File: config.mk
export PLATFORM = ihp-sg13g2
export DESIGN_NAME = branch_resolve_unit
export DESIGN_NICKNAME = d
export VERILOG_FILES = /design/src/rtl/branch_pkg.sv /design/src/rtl/bht_bimodal.sv /design/src/rtl/branch_resolve_unit.sv
export SDC_FILE = /design/constraint.sdc
export NUM_CORES = 1
export LEC_CHECK = 0
export BUFFER_PORTS_ARGS = -buffer_cell sg13g2_buf_4
export CAP_MARGIN = 20
export CORE_ASPECT_RATIO = 2
export CORE_MARGIN = 20
export CORE_UTILIZATION = 50
export CTS_CLUSTER_DIAMETER = 100
export DETAILED_ROUTE_END_ITERATION = 7
export GPL_ROUTABILITY_DRIVEN = 0
export HOLD_SLACK_MARGIN = 0.08
export PLACE_DENSITY = 0.71
export SYNTH_ARGS = -nofsm -noshare
export SYNTH_HDL_FRONTEND = slang
export SYNTH_HIERARCHICAL = 1
export SYNTH_SLANG_ARGS = --single-unit
File: constraint.sdc
create_clock -name clk -period 5.6 [get_ports clk]
set_clock_uncertainty 0.15 [all_clocks]
set_input_delay 0.28 -clock clk [delete_from_list [all_inputs] [get_ports clk]]
set_output_delay 0.28 -clock clk [all_outputs]
set_load 0.02 [all_outputs]
File: src/rtl/branch_pkg.sv
// Shared types and helpers for the branch resolve unit and its bimodal predictor.
package branch_pkg;

  typedef enum logic [2:0] {
    BEQ  = 3'b000,
    BNE  = 3'b001,
    BLT  = 3'b100,
    BGE  = 3'b101,
    BLTU = 3'b110,
    BGEU = 3'b111
  } br_funct3_e;

  localparam logic [1:0] SNT = 2'b00;
  localparam logic [1:0] WNT = 2'b01;
  localparam logic [1:0] WT  = 2'b10;
  localparam logic [1:0] ST  = 2'b11;

  typedef struct packed {
    logic taken;
    logic mispredict;
    logic illegal;
  } br_flags_t;

  function automatic logic [1:0] sat_update(input logic [1:0] ctr, input logic taken);
    logic [1:0] nxt;
    nxt = ctr;
    if (taken) begin
      if (ctr != ST) nxt = ctr + 2'd1;
    end else begin
      if (ctr != SNT) nxt = ctr - 2'd1;
    end
    return nxt;
  endfunction

  // funct3 010/011 are the only non-branch encodings
  function automatic logic f3_illegal(input logic [2:0] f3);
    return f3[2:1] == 2'b01;
  endfunction

endpackage

File: src/rtl/bht_bimodal.sv
// Bimodal table of 2-bit saturating counters: combinational read for fetch,
// synchronous update from resolve.
module bht_bimodal
  import branch_pkg::*;
#(
  parameter int XLEN      = 32,
  parameter int BHT_DEPTH = 64
) (
  input  logic            clk,
  input  logic            rst_n,
  input  logic [XLEN-1:0] i_rd_pc,
  output logic            o_rd_taken,
  input  logic            i_upd_en,
  input  logic [XLEN-1:0] i_upd_pc,
  input  logic            i_upd_taken
);

  localparam int IDX_W = $clog2(BHT_DEPTH);

  logic [1:0]       r_ctr [BHT_DEPTH];
  logic [IDX_W-1:0] w_rd_idx;
  logic [IDX_W-1:0] w_upd_idx;

  // word-aligned PCs: drop the two low bits before indexing
  assign w_rd_idx   = i_rd_pc[IDX_W+1:2];
  assign w_upd_idx  = i_upd_pc[IDX_W+1:2];
  assign o_rd_taken = r_ctr[w_rd_idx][1];

  always_ff @(posedge clk) begin
    if (!rst_n) begin
      for (int i = 0; i < BHT_DEPTH; i++) r_ctr[i] <= WNT;
    end else if (i_upd_en) begin
      r_ctr[w_upd_idx] <= sat_update(r_ctr[w_upd_idx], i_upd_taken);
    end
  end

endmodule

File: src/rtl/branch_resolve_unit.sv
// One-stage conditional branch resolver with valid/ready handshake, redirect
// PC, mispredict flag, bimodal predictor and resolve statistics.
module branch_resolve_unit
  import branch_pkg::*;
#(
  parameter int XLEN      = 32,
  parameter int BHT_DEPTH = 64,
  parameter int CNT_W     = 32
) (
  input  logic             clk,
  input  logic             rst_n,
  input  logic [XLEN-1:0]  fetch_pc_i,
  output logic             fetch_pred_taken_o,
  input  logic             in_valid_i,
  output logic             in_ready_o,
  input  logic [XLEN-1:0]  in_pc_i,
  input  logic [XLEN-1:0]  in_imm_i,
  input  logic [XLEN-1:0]  in_rs1_i,
  input  logic [XLEN-1:0]  in_rs2_i,
  input  logic [2:0]       in_funct3_i,
  input  logic             in_pred_taken_i,
  input  logic             flush_i,
  output logic             out_valid_o,
  input  logic             out_ready_i,
  output logic             out_taken_o,
  output logic [XLEN-1:0]  out_redirect_pc_o,
  output logic             out_mispredict_o,
  output logic             out_illegal_o,
  output logic [CNT_W-1:0] stat_branches_o,
  output logic [CNT_W-1:0] stat_mispredicts_o
);

  logic             r_valid;
  br_flags_t        r_flags;
  logic [XLEN-1:0]  r_redirect;
  logic [CNT_W-1:0] r_branches;
  logic [CNT_W-1:0] r_mispredicts;

  br_funct3_e       w_f3;
  br_flags_t        w_flags;
  logic             w_taken;
  logic             w_eq;
  logic             w_lt_s;
  logic             w_lt_u;
  logic             w_accept;
  logic             w_upd;
  logic [XLEN-1:0]  w_redirect;

  assign in_ready_o = !flush_i && (!r_valid || out_ready_i);
  assign w_accept   = in_valid_i && in_ready_o;

  assign w_eq   = in_rs1_i == in_rs2_i;
  assign w_lt_s = $signed(in_rs1_i) < $signed(in_rs2_i);
  assign w_lt_u = in_rs1_i < in_rs2_i;
  assign w_f3   = br_funct3_e'(in_funct3_i);

  always_comb begin
    w_taken = 1'b0;
    case (w_f3)
      BEQ:     w_taken = w_eq;
      BNE:     w_taken = !w_eq;
      BLT:     w_taken = w_lt_s;
      BGE:     w_taken = !w_lt_s;
      BLTU:    w_taken = w_lt_u;
      BGEU:    w_taken = !w_lt_u;
      default: w_taken = 1'b0;
    endcase
  end

  assign w_flags.illegal    = f3_illegal(in_funct3_i);
  assign w_flags.taken      = w_taken;
  assign w_flags.mispredict = !w_flags.illegal && (w_taken ^ in_pred_taken_i);

  // sums wrap naturally at XLEN bits
  assign w_redirect = w_taken ? (in_pc_i + in_imm_i) : (in_pc_i + XLEN'(4));
  assign w_upd      = w_accept && !w_flags.illegal;

  always_ff @(posedge clk) begin
    if (!rst_n) begin
      r_valid    <= 1'b0;
      r_flags    <= '0;
      r_redirect <= '0;
    end else if (flush_i) begin
      r_valid <= 1'b0;
    end else if (w_accept) begin
      r_valid    <= 1'b1;
      r_flags    <= w_flags;
      r_redirect <= w_redirect;
    end else if (out_ready_i) begin
      r_valid <= 1'b0;
    end
  end

  always_ff @(posedge clk) begin
    if (!rst_n) begin
      r_branches    <= '0;
      r_mispredicts <= '0;
    end else if (w_upd) begin
      r_branches <= r_branches + CNT_W'(1);
      if (w_flags.mispredict) r_mispredicts <= r_mispredicts + CNT_W'(1);
    end
  end

  bht_bimodal #(
    .XLEN      (XLEN),
    .BHT_DEPTH (BHT_DEPTH)
  ) u_bht (
    .clk         (clk),
    .rst_n       (rst_n),
    .i_rd_pc     (fetch_pc_i),
    .o_rd_taken  (fetch_pred_taken_o),
    .i_upd_en    (w_upd),
    .i_upd_pc    (in_pc_i),
    .i_upd_taken (w_taken)
  );

  assign out_valid_o        = r_valid;
  assign out_taken_o        = r_flags.taken;
  assign out_mispredict_o   = r_flags.mispredict;
  assign out_illegal_o      = r_flags.illegal;
  assign out_redirect_pc_o  = r_redirect;
  assign stat_branches_o    = r_branches;
  assign stat_mispredicts_o = r_mispredicts;

endmodule
==> summary.txt, run 1 <==
Run status
  – Status: finished, final reports clean

Die
  – Row count: 95
  – I/O pin count: 271
  – Die ar.: 0.0889 mm^2
  – Tap Cells: 0
  – Die X: 221 um
  – Initial Utilization: 50.6%
  – Core Region: 0.0648 mm^2
  – Chip Height: 402 um

Cells and area
  – Area Growth Syn to Fin: 19.2%
  – Final instance area: 0.0391 mm^2
  – Fin cells: 2755
  – Layout cell share with drive strength beyond 1: 16.1%
  – Nets: 2921
  – Fill cells: 3504
  – # diodes: 0

STA
  – Worst setup margin: 2.00 ns
  – Final setup viols: 0
  – Final Hold Fails: 0
  – Period minus WS final: 3.60 ns
  – Max_slew headroom: 72.0%
  – Final period utilization: 64.2%
  – Unrepaired setup endpoints after global routing: false
  – Slew @ Worst Pin: 0.701 ns
  – Fmax: 278 MHz
  – Fin Setup TNS: 0 ns
  – Final Max Slew Viols: 0
  – Max-fanout violation count: 0

Placement
  – I/O Buffers: 244
  – Pre-CTS WS: 1.75 ns
  – Placed insts: 2703
  – DP HPWL: 72.5 mm
  – Placed inst area: 0.0371 mm^2

Drt
  – Final WL: 89.1 mm
  – Routed WL per cell: 32.3 um
  – Via count: 18800
  – Metal2 Wirelength: 44.0 mm
  – Initial drt markers: 1688
  – Post-DRT Antenna Nets: 0
  – DRC Markers: 0
  – Metal3 Wirelength: 33.6 mm
  – Drt pass-1 iters: 5
  – Vias per inst: 6.82
  – Routed wl Metal4: 11.4 mm

Yosys
  – Synthesized area: 0.0328 mm^2
  – Post-synthesis sequential area ratio: 34.1%
  – Post-synth cell types: 42
  – Ranking of synthesized cells by area: dfrbpq_1, a21oi_1, nor3_1
  – Share of the synthesized area in the top cell type: 34.1%
  – Average size of a mapped cell: 14.6 um^2
  – #FFs+latches synth: 228
  – Yosys warns: 4
  – Post-Syn Instances: 2243
  – Area leader, netlist: dfrbpq_1

GRT
  – Initial antenna violation count: 0
  – Number of global-route vias before repair: 17200
  – Global-route wire length before repair: 130 mm
  – GR Util All Layers: 12.9%
  – Largest net degree at the start of global routing: 9
  – Grt ovf: 0

Setup path
  – Worst path cell trace: buf_4, xor2_1, nor4_1, and3_1, a22oi_1, nand4_1, nand4_1, a221oi_1, a21o_1, nor2_1, inv_1, buf_1, buf_1, buf_1, buf_1, nand2b_1, a21oi_1, nor3_1
  – CP startpoint kind: input pin
  – Worst Setup End Kind: flop
  – CP Max Fanout: 8
  – Worst EP arrival: 3.58 ns
  – Crit path max-delay cell type: nor4_1
  – Worst path bufs/invs: 6
  – Required time of the critical path: 5.58 ns
  – Crit path top cell by count: buf_1
  – Crit-path leading delay family: simple AND/OR/NAND/NOR gates
  – Crit Path Category: in2reg
  – CP peak stage delay: 0.56 ns

Worst hold path
  – Worst hold path class: in2reg

Power
  – Power Density: 112 mW/mm^2
  – Lkg Pwr: 1840 nW
  – Tot Pwr: 4.38 mW
  – Max IR drop VDD: 0.00226 V

Clocking
  – Root Buffer: buf_16
  – Clk buf depth: 3
  – TritonCTS clock tree: done
  – CTS sink count: 228
  – H-tree levels: 3
  – Later-pin clock latency in the skew report: 0.27 ns
  – CTS buffer count: 38
  – Post-CTS Setup Inserts: 0
  – Worst-path clk slew: 0.03 ns

Flow run
  – Max-cap viol count: 0
-- stage by stage --
stage	hold WS [ns]	util [%]
after floorplan	0.146	-
after global placement	0.131	57.2
after detailed placement	0.134	57.2
after CTS	0.0820	60.3
after global routing	0.0930	60.3
final	0.117	60.3
-- cell usage after synthesis, drive strengths merged --
master  instances
a21oi         253
nor2          251
nor3          242
dfrbpq        228
buf           176
nand2         110
o21ai         109
nand2b         97
nand3          92
nand4          90
inv            76
xnor2          73
and2           62
mux2           60
a221oi         42
a22oi          37
xor2           36
nor2b          35
mux4           30
nand3b         28
nor4           23
or2            23
and3           18
a21o           16
and4           15
or3            12
or4             7
tiehi           2
-- sequential cells by signal, summed over array words and instances (netlist names) --
register / cells
out_redirect_pc_o: 32
out_illegal_o: 1
out_mispredict_o: 1
out_valid_o: 1
out_taken_o: 1
stat_branches_o: 32
u_bht/r_ctr: 128
stat_mispredicts_o: 32
-- worst reg2reg max path, delay by kind of cell, from the launching register on --
| kind | cells | stage delay [ns] |
|---|---|---|
| xor+xnor | 1 | 0.12 |
| buf+inv | 1 | 0.08 |
| flops | 1 | 0.17 |
| simple gates | 12 | 2.60 |
-- worst paths after layout --
kind / from / to / slack, ns / cells after the start
setup / recovery: in_rs1_i[4] / u_bht/r_ctr[6][1] / 2.00 / 18
hold / removal: in_pc_i[19] / out_redirect_pc_o[19] / 0.12 / 3
hold reg to reg: out_redirect_pc_o[11] / out_redirect_pc_o[11] / 0.14 / 2
setup reg to reg: out_valid_o / stat_branches_o[31] / 2.35 / 14
-- cell type report --
| cell class | count | area [um^2] | share of cell area, % |
|---|---|---|---|
| flip-flops and latches | 228 | 11200 | 28.6 |
| inverters | 76 | 428 | 1.10 |
| repair buffers | 419 | 4900 | 12.5 |
| tie cells | 228 | 1650 | 4.23 |
| clock buffers | 42 | 1880 | 4.82 |
| clock inverters | 1 | 5.44 | 0.0139 |
| multi-input cells | 1761 | 19100 | 48.7 |
-- per-layer routing --
metal | track usage, % | vias up | part of all wire (%)
Metal5 | 0 | - | 0.021
Metal3 | 16.5 | 1202 | 38
Metal1 | - | 8995 | -
Metal4 | 2.51 | 8 | 13
Metal2 | 34.9 | 8586 | 49
-- cells by family after synthesis --
logic type	Yosys count	share of synthesized area [%]
simple gates	1105	32.7
compound gates	457	13.7
buf+inv	252	7.78
flops	228	34.1
xor+xnor	109	4.83
mux	90	6.81
other cells	2	0.0443
-- report_power, final --
group | switching [mW] | internal [mW] | total, mW
Combinational | 0.332 | 0.244 | 0.576
Sequential | 0.0110 | 2.17 | 2.18
Clock | 0.546 | 1.08 | 1.63
-- cells in the final DEF (no fill, tap or decap), types with 62 or more instances in the layout --
cell | Yosys | routed
nor2_2 | 64 | 64
nand4_1 | 90 | 90
nand3_1 | 92 | 92
buf_4 | 18 | 244
inv_1 | 74 | 75
o21ai_1 | 109 | 109
nor3_1 | 172 | 172
nor2_1 | 187 | 187
a21oi_1 | 252 | 252
tiehi | 2 | 228
dfrbpq_1 | 228 | 228
nand2b_1 | 96 | 96
and2_1 | 62 | 62
buf_1 | 108 | 164
nor3_2 | 70 | 70
nand2_1 | 100 | 100
xnor2_1 | 73 | 73
-- what timing repair did --
action | CTS | global route
hold endpoints to repair | 8 | 0
hold buffers | 9 | 0
resized for setup | 0 | 0
Note: power is estimated with default switching activity, not from simulation.
==> run 2: changes to the inputs <==
Settings changed: ABC_AREA from default to 1, PLACE_DENSITY 0.71 to 0.75.
Clock period 5.6 ns to 3 ns, I/O delays scaled along.
==> run 2 against run 1 <==
  * The flow now finishes with violations (setup timing)
  * Core utilization is 7.7 points higher
  * Sequential share of layout area is 0.65 points higher
  * Wire length is 9.3% lower
  * Cell count is 12% higher
  * Non-clock buffer count is 217 higher
  * Clock power is 84% higher
  * Critical path depth is 37 higher
  * First-iteration DRC count is 24% lower
  * Register-to-register slack worse by 3.0 ns
  * Die area is 11% lower
  * Critical endpoint is now stat_branches_o[31]
  * Largest cell class unchanged
  * Largest power group unchanged
  * Highest routed layer unchanged
==> summary.txt, run 2 <==
Run status
  – Status: finished with violations
  – Failing checks: setup timing

Drt
  – Final WL: 80.8 mm
  – Drt pass-1 iters: 4
  – Routed WL per cell: 26.3 um
  – Via count: 17600
  – Initial drt markers: 1278
  – Post-DRT Antenna Nets: 0
  – Routed wl Metal4: 9.93 mm
  – Metal3 Wirelength: 28.6 mm
  – Metal2 Wirelength: 42.2 mm
  – DRC Markers: 0
  – Vias per inst: 5.74

Setup path
  – Register-to-register setup slack: -0.60 ns
  – Crit path top cell by count: nand2_2
  – Crit path max-delay cell type: dfrbpq_2
  – Worst Setup End Kind: flop
  – Worst path bufs/invs: 19
  – Crit Path Category: reg2reg
  – Required time of the critical path: 2.99 ns
  – CP peak stage delay: 0.20 ns
  – CP startpoint kind: flop
  – CP Max Fanout: 3
  – Worst EP arrival: 3.60 ns
  – Crit-path leading delay family: simple AND/OR/NAND/NOR gates

Die
  – Row count: 88
  – Core Region: 0.0562 mm^2
  – Initial Utilization: 51.0%
  – Die ar.: 0.0792 mm^2
  – Tap Cells: 0
  – Chip Height: 379 um
  – Die X: 209 um
  – I/O pin count: 271

Power
  – Tot Pwr: 8.03 mW
  – Lkg Pwr: 1370 nW
  – Max IR drop VDD: 0.00509 V
  – Power Density: 210 mW/mm^2

Yosys
  – Ys flop type: dfrbpq_1
  – Compound-Gate Fraction of Synth Area: 8.84%
  – Mux cell area share after synthesis: 0.253%
  – Synthesized area: 0.0287 mm^2
  – Post-synth cell types: 36
  – Post-synthesis sequential area ratio: 39.0%
  – Ranking of synthesized cells by area: dfrbpq_1, nand2_1, nor2_1
  – Largest family of logic cells by synthesized area: simple AND/OR/NAND/NOR gates
  – Area leader, netlist: dfrbpq_1
  – Share of the synthesized area in the top cell type: 39.0%
  – Simple-gate share of the synthesized area: 40.2%
  – Post-Syn Instances: 2250
  – Average size of a mapped cell: 12.7 um^2
  – List of most frequent post-synthesis cells: nand2_1, nor2_1, dfrbpq_1
  – Yosys warns: 4
  – Most common cell in the synthesized netlist: nand2_1
  – #FFs+latches synth: 228
  – XOR/XNOR Fraction of Synth Area: 2.43%

Cells and area
  – # diodes: 0
  – Nets: 3241
  – Most frequent cells in the layout: nand2_1, buf_1, nor2_1
  – Most flops, register: u_bht/r_ctr
  – Final instance area: 0.0382 mm^2
  – Number of flip-flops in the largest register: 128
  – Fill cells: 2855
  – Area Growth Syn to Fin: 33.5%
  – Layout cell share with drive strength beyond 1: 18.8%
  – Most common cell after layout, fill and taps aside: nand2_1

Placement
  – Placed inst area: 0.0345 mm^2
  – DP HPWL: 60.9 mm
  – I/O Buffers: 244
  – Pre-CTS WS: -0.325 ns

STA
  – Final Hold Fails: 0
  – Unrepaired setup endpoints after global routing: true
  – Max-fanout violation count: 0
  – Final setup viols: 10
  – Slew @ Worst Pin: 0.479 ns
  – Final Max Slew Viols: 0
  – Max_slew headroom: 80.9%
  – Worst setup margin: -0.604 ns
  – Final period utilization: 120%
  – Period minus WS final: 3.60 ns
  – Fmax: 278 MHz

Clocking
  – Clk buf depth: 3
  – Later-pin clock latency in the skew report: 0.27 ns
  – Worst-path clk slew: 0.03 ns
  – Root Buffer: buf_16
  – CTS sink count: 228
  – TritonCTS clock tree: done
  – H-tree levels: 3
  – CTS buffer count: 38

GRT
  – GR Util All Layers: 13.3%
  – Initial antenna violation count: 0
  – Largest net degree at the start of global routing: 9
  – Grt ovf: 0
  – Global-route wire length before repair: 120 mm
  – Number of global-route vias before repair: 16600

Flow run
  – Max-cap viol count: 0

Worst hold path
  – Worst hold path class: in2reg
[run 2: changes by cell type in the layout (fill, tap and decap cells not counted), moves of 63 or more]
cell | previous run | this run
nand4_1 | 90 | 8
buf_1 | 164 | 311
nor3_1 | 172 | 54
nor2_1 | 187 | 305
nand2_1 | 100 | 467
nor2b_1 | 33 | 100
nand2_2 | 10 | 80
a21oi_1 | 252 | 132
inv_1 | 75 | 198
nor2b_2 | 2 | 74
nand3_1 | 92 | 155
[run 2: final cells by class]
type,count,area [um^2],share of cell area (%)
clock buffer,41,1860,4.86
clock inverter,1,10.9,0.0285
inverter,234,1390,3.63
multi-input combinational,1706,15200,39.7
sequential,228,11200,29.2
tie,228,1650,4.33
timing repair buffer,636,6980,18.2
[run 2: cells by family (layout without fill, tap and decap cells)]
kind of cell | after synthesis | in the layout
AO/OA/AOI/OAI | 267 | 267
XOR/XNOR | 48 | 48
buffers and inverters | 314 | 912
flip-flops | 228 | 228
multiplexers | 4 | 4
other | 2 | 228
AND/OR/NAND/NOR | 1387 | 1387
[run 2: final timing paths]
path                               end  cells past startpoint               start
setup reg to reg   stat_branches_o[31]                     55         out_valid_o
hold reg to reg     u_bht/r_ctr[50][1]                      2  u_bht/r_ctr[50][1]
hold / removal    out_redirect_pc_o[7]                      5          in_pc_i[7]
setup / recovery   stat_branches_o[31]                     55         out_valid_o
[run 2: tightest hold or removal path, cell delays in order]
cell     delay [ns]
buf_4          0.08
inv_1          0.06
xnor2_1        0.07
a21oi_1        0.08
a21oi_1        0.06
[run 2: through the flow]
| stage | hold WS (ns) | util [%] | TNS, ns | std cells |
|---|---|---|---|---|
| after floorplan | 0.0587 | - | -1.35 | 2476 |
| after global placement | 0.136 | 61.4 | -0.970 | 2890 |
| after detailed placement | 0.146 | 61.4 | -3.01 | 2890 |
| after CTS | 0.0812 | 67.2 | -0.926 | 3075 |
| after global routing | 0.0892 | 68.1 | -6.35 | 3074 |
| final | 0.125 | 68.1 | -3.78 | 3074 |
[run 2: per-layer routing]
metal / global-route usage (%) / share of wire, %
Metal2: 36.6 / 52
Metal5: 0 / 0.071
Metal4: 3.00 / 12
Metal3: 16.5 / 35
[run 2: power breakdown]
part	internal (mW)	total [mW]	switching (mW)
registers	4.04	4.06	0.0175
clock network	1.99	3.00	1.01
logic	0.394	0.969	0.574
total	6.43	8.03	1.60
[run 2: timing repair]
action / in CTS / in global routing
hold buffers: 34 / 0
setup buffers: 109 / 48
endpoints found under the hold margin: 33 / 0
resized for setup: 14 / 124
pin swaps: 7 / 55
endpoints found under the setup margin: 8 / 139
==> run 3: changes to the inputs <==
Settings changed: ABC_AREA 1 to default, PLACE_DENSITY 0.75 to 0.74.
==> run 3 against run 2 <==
  * The run now ends clean
  * Sequential cell count unchanged
  * Worst setup slack improved by 0.74 ns
  * Clock-buffer cell count unchanged
  * Highest routed layer unchanged
==> summary.txt, run 3 (synthesized netlist as in run 1, its figures left out) <==
Run status
  – Status: finished, final reports clean

Setup path
  – Reg-to-reg startpoint: out_valid_o
  – Crit Path Category: in2reg
  – CP startpoint kind: input pin
  – Required time of the critical path: 2.99 ns
  – Worst Setup SP: in_pc_i[5]
  – CP Max Fanout: 5
  – Worst Setup End Kind: flop
  – Worst EP arrival: 2.85 ns

Clocking
  – CTS sink count: 228
  – Clk buf depth: 3
  – Root Buffer: buf_16
  – CTS buffer count: 38
  – TritonCTS clock tree: done
  – Later-pin clock latency in the skew report: 0.27 ns
  – Worst-path clk slew: 0.03 ns
  – H-tree levels: 3

STA
  – Max_slew headroom: 81.6%
  – Max-fanout violation count: 0
  – Worst hold slack: 0.132 ns
  – Worst setup margin: 0.141 ns
  – Final period utilization: 95.3%
  – Period minus WS final: 2.86 ns
  – Slew @ Worst Pin: 0.463 ns
  – Fmax: 350 MHz
  – Final Max Slew Viols: 0
  – Final setup viols: 0
  – Final Hold Fails: 0

Die
  – Row count: 95
  – Tap Cells: 0
  – Core Region: 0.0648 mm^2
  – Die X: 221 um
  – I/O pin count: 271
  – Chip Height: 402 um
  – Initial Utilization: 50.6%
  – Die ar.: 0.0889 mm^2

Worst hold path
  – Hold path start: in_imm_i[29]
  – Worst hold path class: in2reg

Drt
  – Routed WL per cell: 32.9 um
  – Final WL: 93.0 mm
  – DRC Markers: 0
  – Drt pass-1 iters: 5
  – Vias per inst: 6.85
  – Initial drt markers: 1924
  – Via count: 19400
  – Post-DRT Antenna Nets: 0

GRT
  – Global-route wire length before repair: 136 mm
  – Number of global-route vias before repair: 18000
  – Grt ovf: 0
  – Largest net degree at the start of global routing: 9
  – Initial antenna violation count: 0
  – GR Util All Layers: 13.5%

Cells and area
  – Most common cell after layout, fill and taps aside: a21oi_1
  – Number of flip-flops in the largest register: 128
  – Fill cells: 3394
  – # diodes: 0
  – Final core occ: 61.8%
  – Layout cell share with drive strength beyond 1: 16.9%
  – Area Growth Syn to Fin: 22.1%
  – Most flops, register: u_bht/r_ctr
  – Most frequent cells in the layout: a21oi_1, buf_4, dfrbpq_1, tiehi, nor2_1
  – Nets: 2994

Placement
  – DP HPWL: 75.2 mm
  – Pre-CTS WS: 0.0230 ns
  – I/O Buffers: 244

Power
  – Max IR drop VDD: 0.00513 V
  – Tot Pwr: 8.22 mW
  – Lkg Pwr: 1800 nW
  – Power Density: 205 mW/mm^2

Flow run
  – Max-cap viol count: 0
==> run 3: changes by cell type in the layout (fill, tap and decap cells not counted), sizes merged, moves of 35 or more <==
| cell | before | now |
|---|---|---|
| nor2 | 332 | 251 |
| inv | 235 | 77 |
| nand4 | 8 | 90 |
| and2 | 3 | 62 |
| buf | 644 | 496 |
| mux2 | 4 | 60 |
| nor3 | 74 | 242 |
| a221oi | 7 | 42 |
| nor2b | 174 | 35 |
| a21oi | 136 | 253 |
| nand2 | 547 | 110 |
| xnor2 | 34 | 73 |
| nand3 | 155 | 92 |
==> run 3: area by class of cell <==
cell class	instances	area, um^2	area share [%]
Clock buffer	41	1860	4.64
Tie cell	228	1650	4.13
Multi-Input combinational cell	1761	19100	47.6
Timing Repair Buffer	492	5860	14.6
Clock inverter	1	10.9	0.0272
Sequential cell	228	11200	27.9
Inverter	76	428	1.07
==> run 3: stage by stage <==
stage / instances / area (um^2) / TNS, ns
2_1_floorplan: 2469 / 34400 / 0
3_3_place_gp: 2736 / 37500 / 0
3_5_place_dp: 2736 / 37500 / 0
4_1_cts: 2815 / 39900 / 0
5_1_grt: 2827 / 40000 / -0.133
6_report: 2827 / 40000 / 0
==> run 3: timing repair <==
action,CTS,global route
hold buffers,37,0
gates resized for setup,0,2
endpoints found under the setup margin,0,11
hold endpoints to repair,32,0
setup buffers,0,12
==> run 3: power breakdown <==
| group | switching, mW | internal [mW] | total, mW |
|---|---|---|---|
| clock network | 1.02 | 1.99 | 3.01 |
| logic | 0.632 | 0.508 | 1.14 |
| registers | 0.0242 | 4.05 | 4.08 |
| total | 1.67 | 6.55 | 8.22 |
==> run 3: path summary, 6_finish.rpt <==
check	to	slack (ns)	cells after the start
setup / recovery	out_redirect_pc_o[31]	0.14	16
hold / removal	out_redirect_pc_o[29]	0.13	4
setup reg to reg	stat_branches_o[30]	0.15	16
hold reg to reg	out_redirect_pc_o[9]	0.15	2
==> run 3: metal layers <==
| metal | part of all wire [%] | GRT usage (%) | routed length [um] | vias to the layer above |
|---|---|---|---|---|
| Metal5 | 0.11 | 0 | 105 | - |
| Metal4 | 13 | 2.97 | 11800 | 23 |
| Metal3 | 38 | 17.6 | 35400 | 1242 |
| Metal2 | 49 | 35.8 | 45700 | 8959 |
| Metal1 | - | - | - | 9144 |
==> run 3: critical path, stage by stage <==
cell	delay [ns]
dlygate4sd3_1	0.38
buf_4	0.12
and4_1	0.24
nand4_1	0.13
buf_2	0.12
nor4_1	0.15
buf_1	0.18
and2_1	0.13
nand3_1	0.19
or2_1	0.19
nor2_1	0.14
nand4_1	0.21
nor3_1	0.22
xor2_1	0.16
a22oi_1	0.08
o21ai_1	0.05
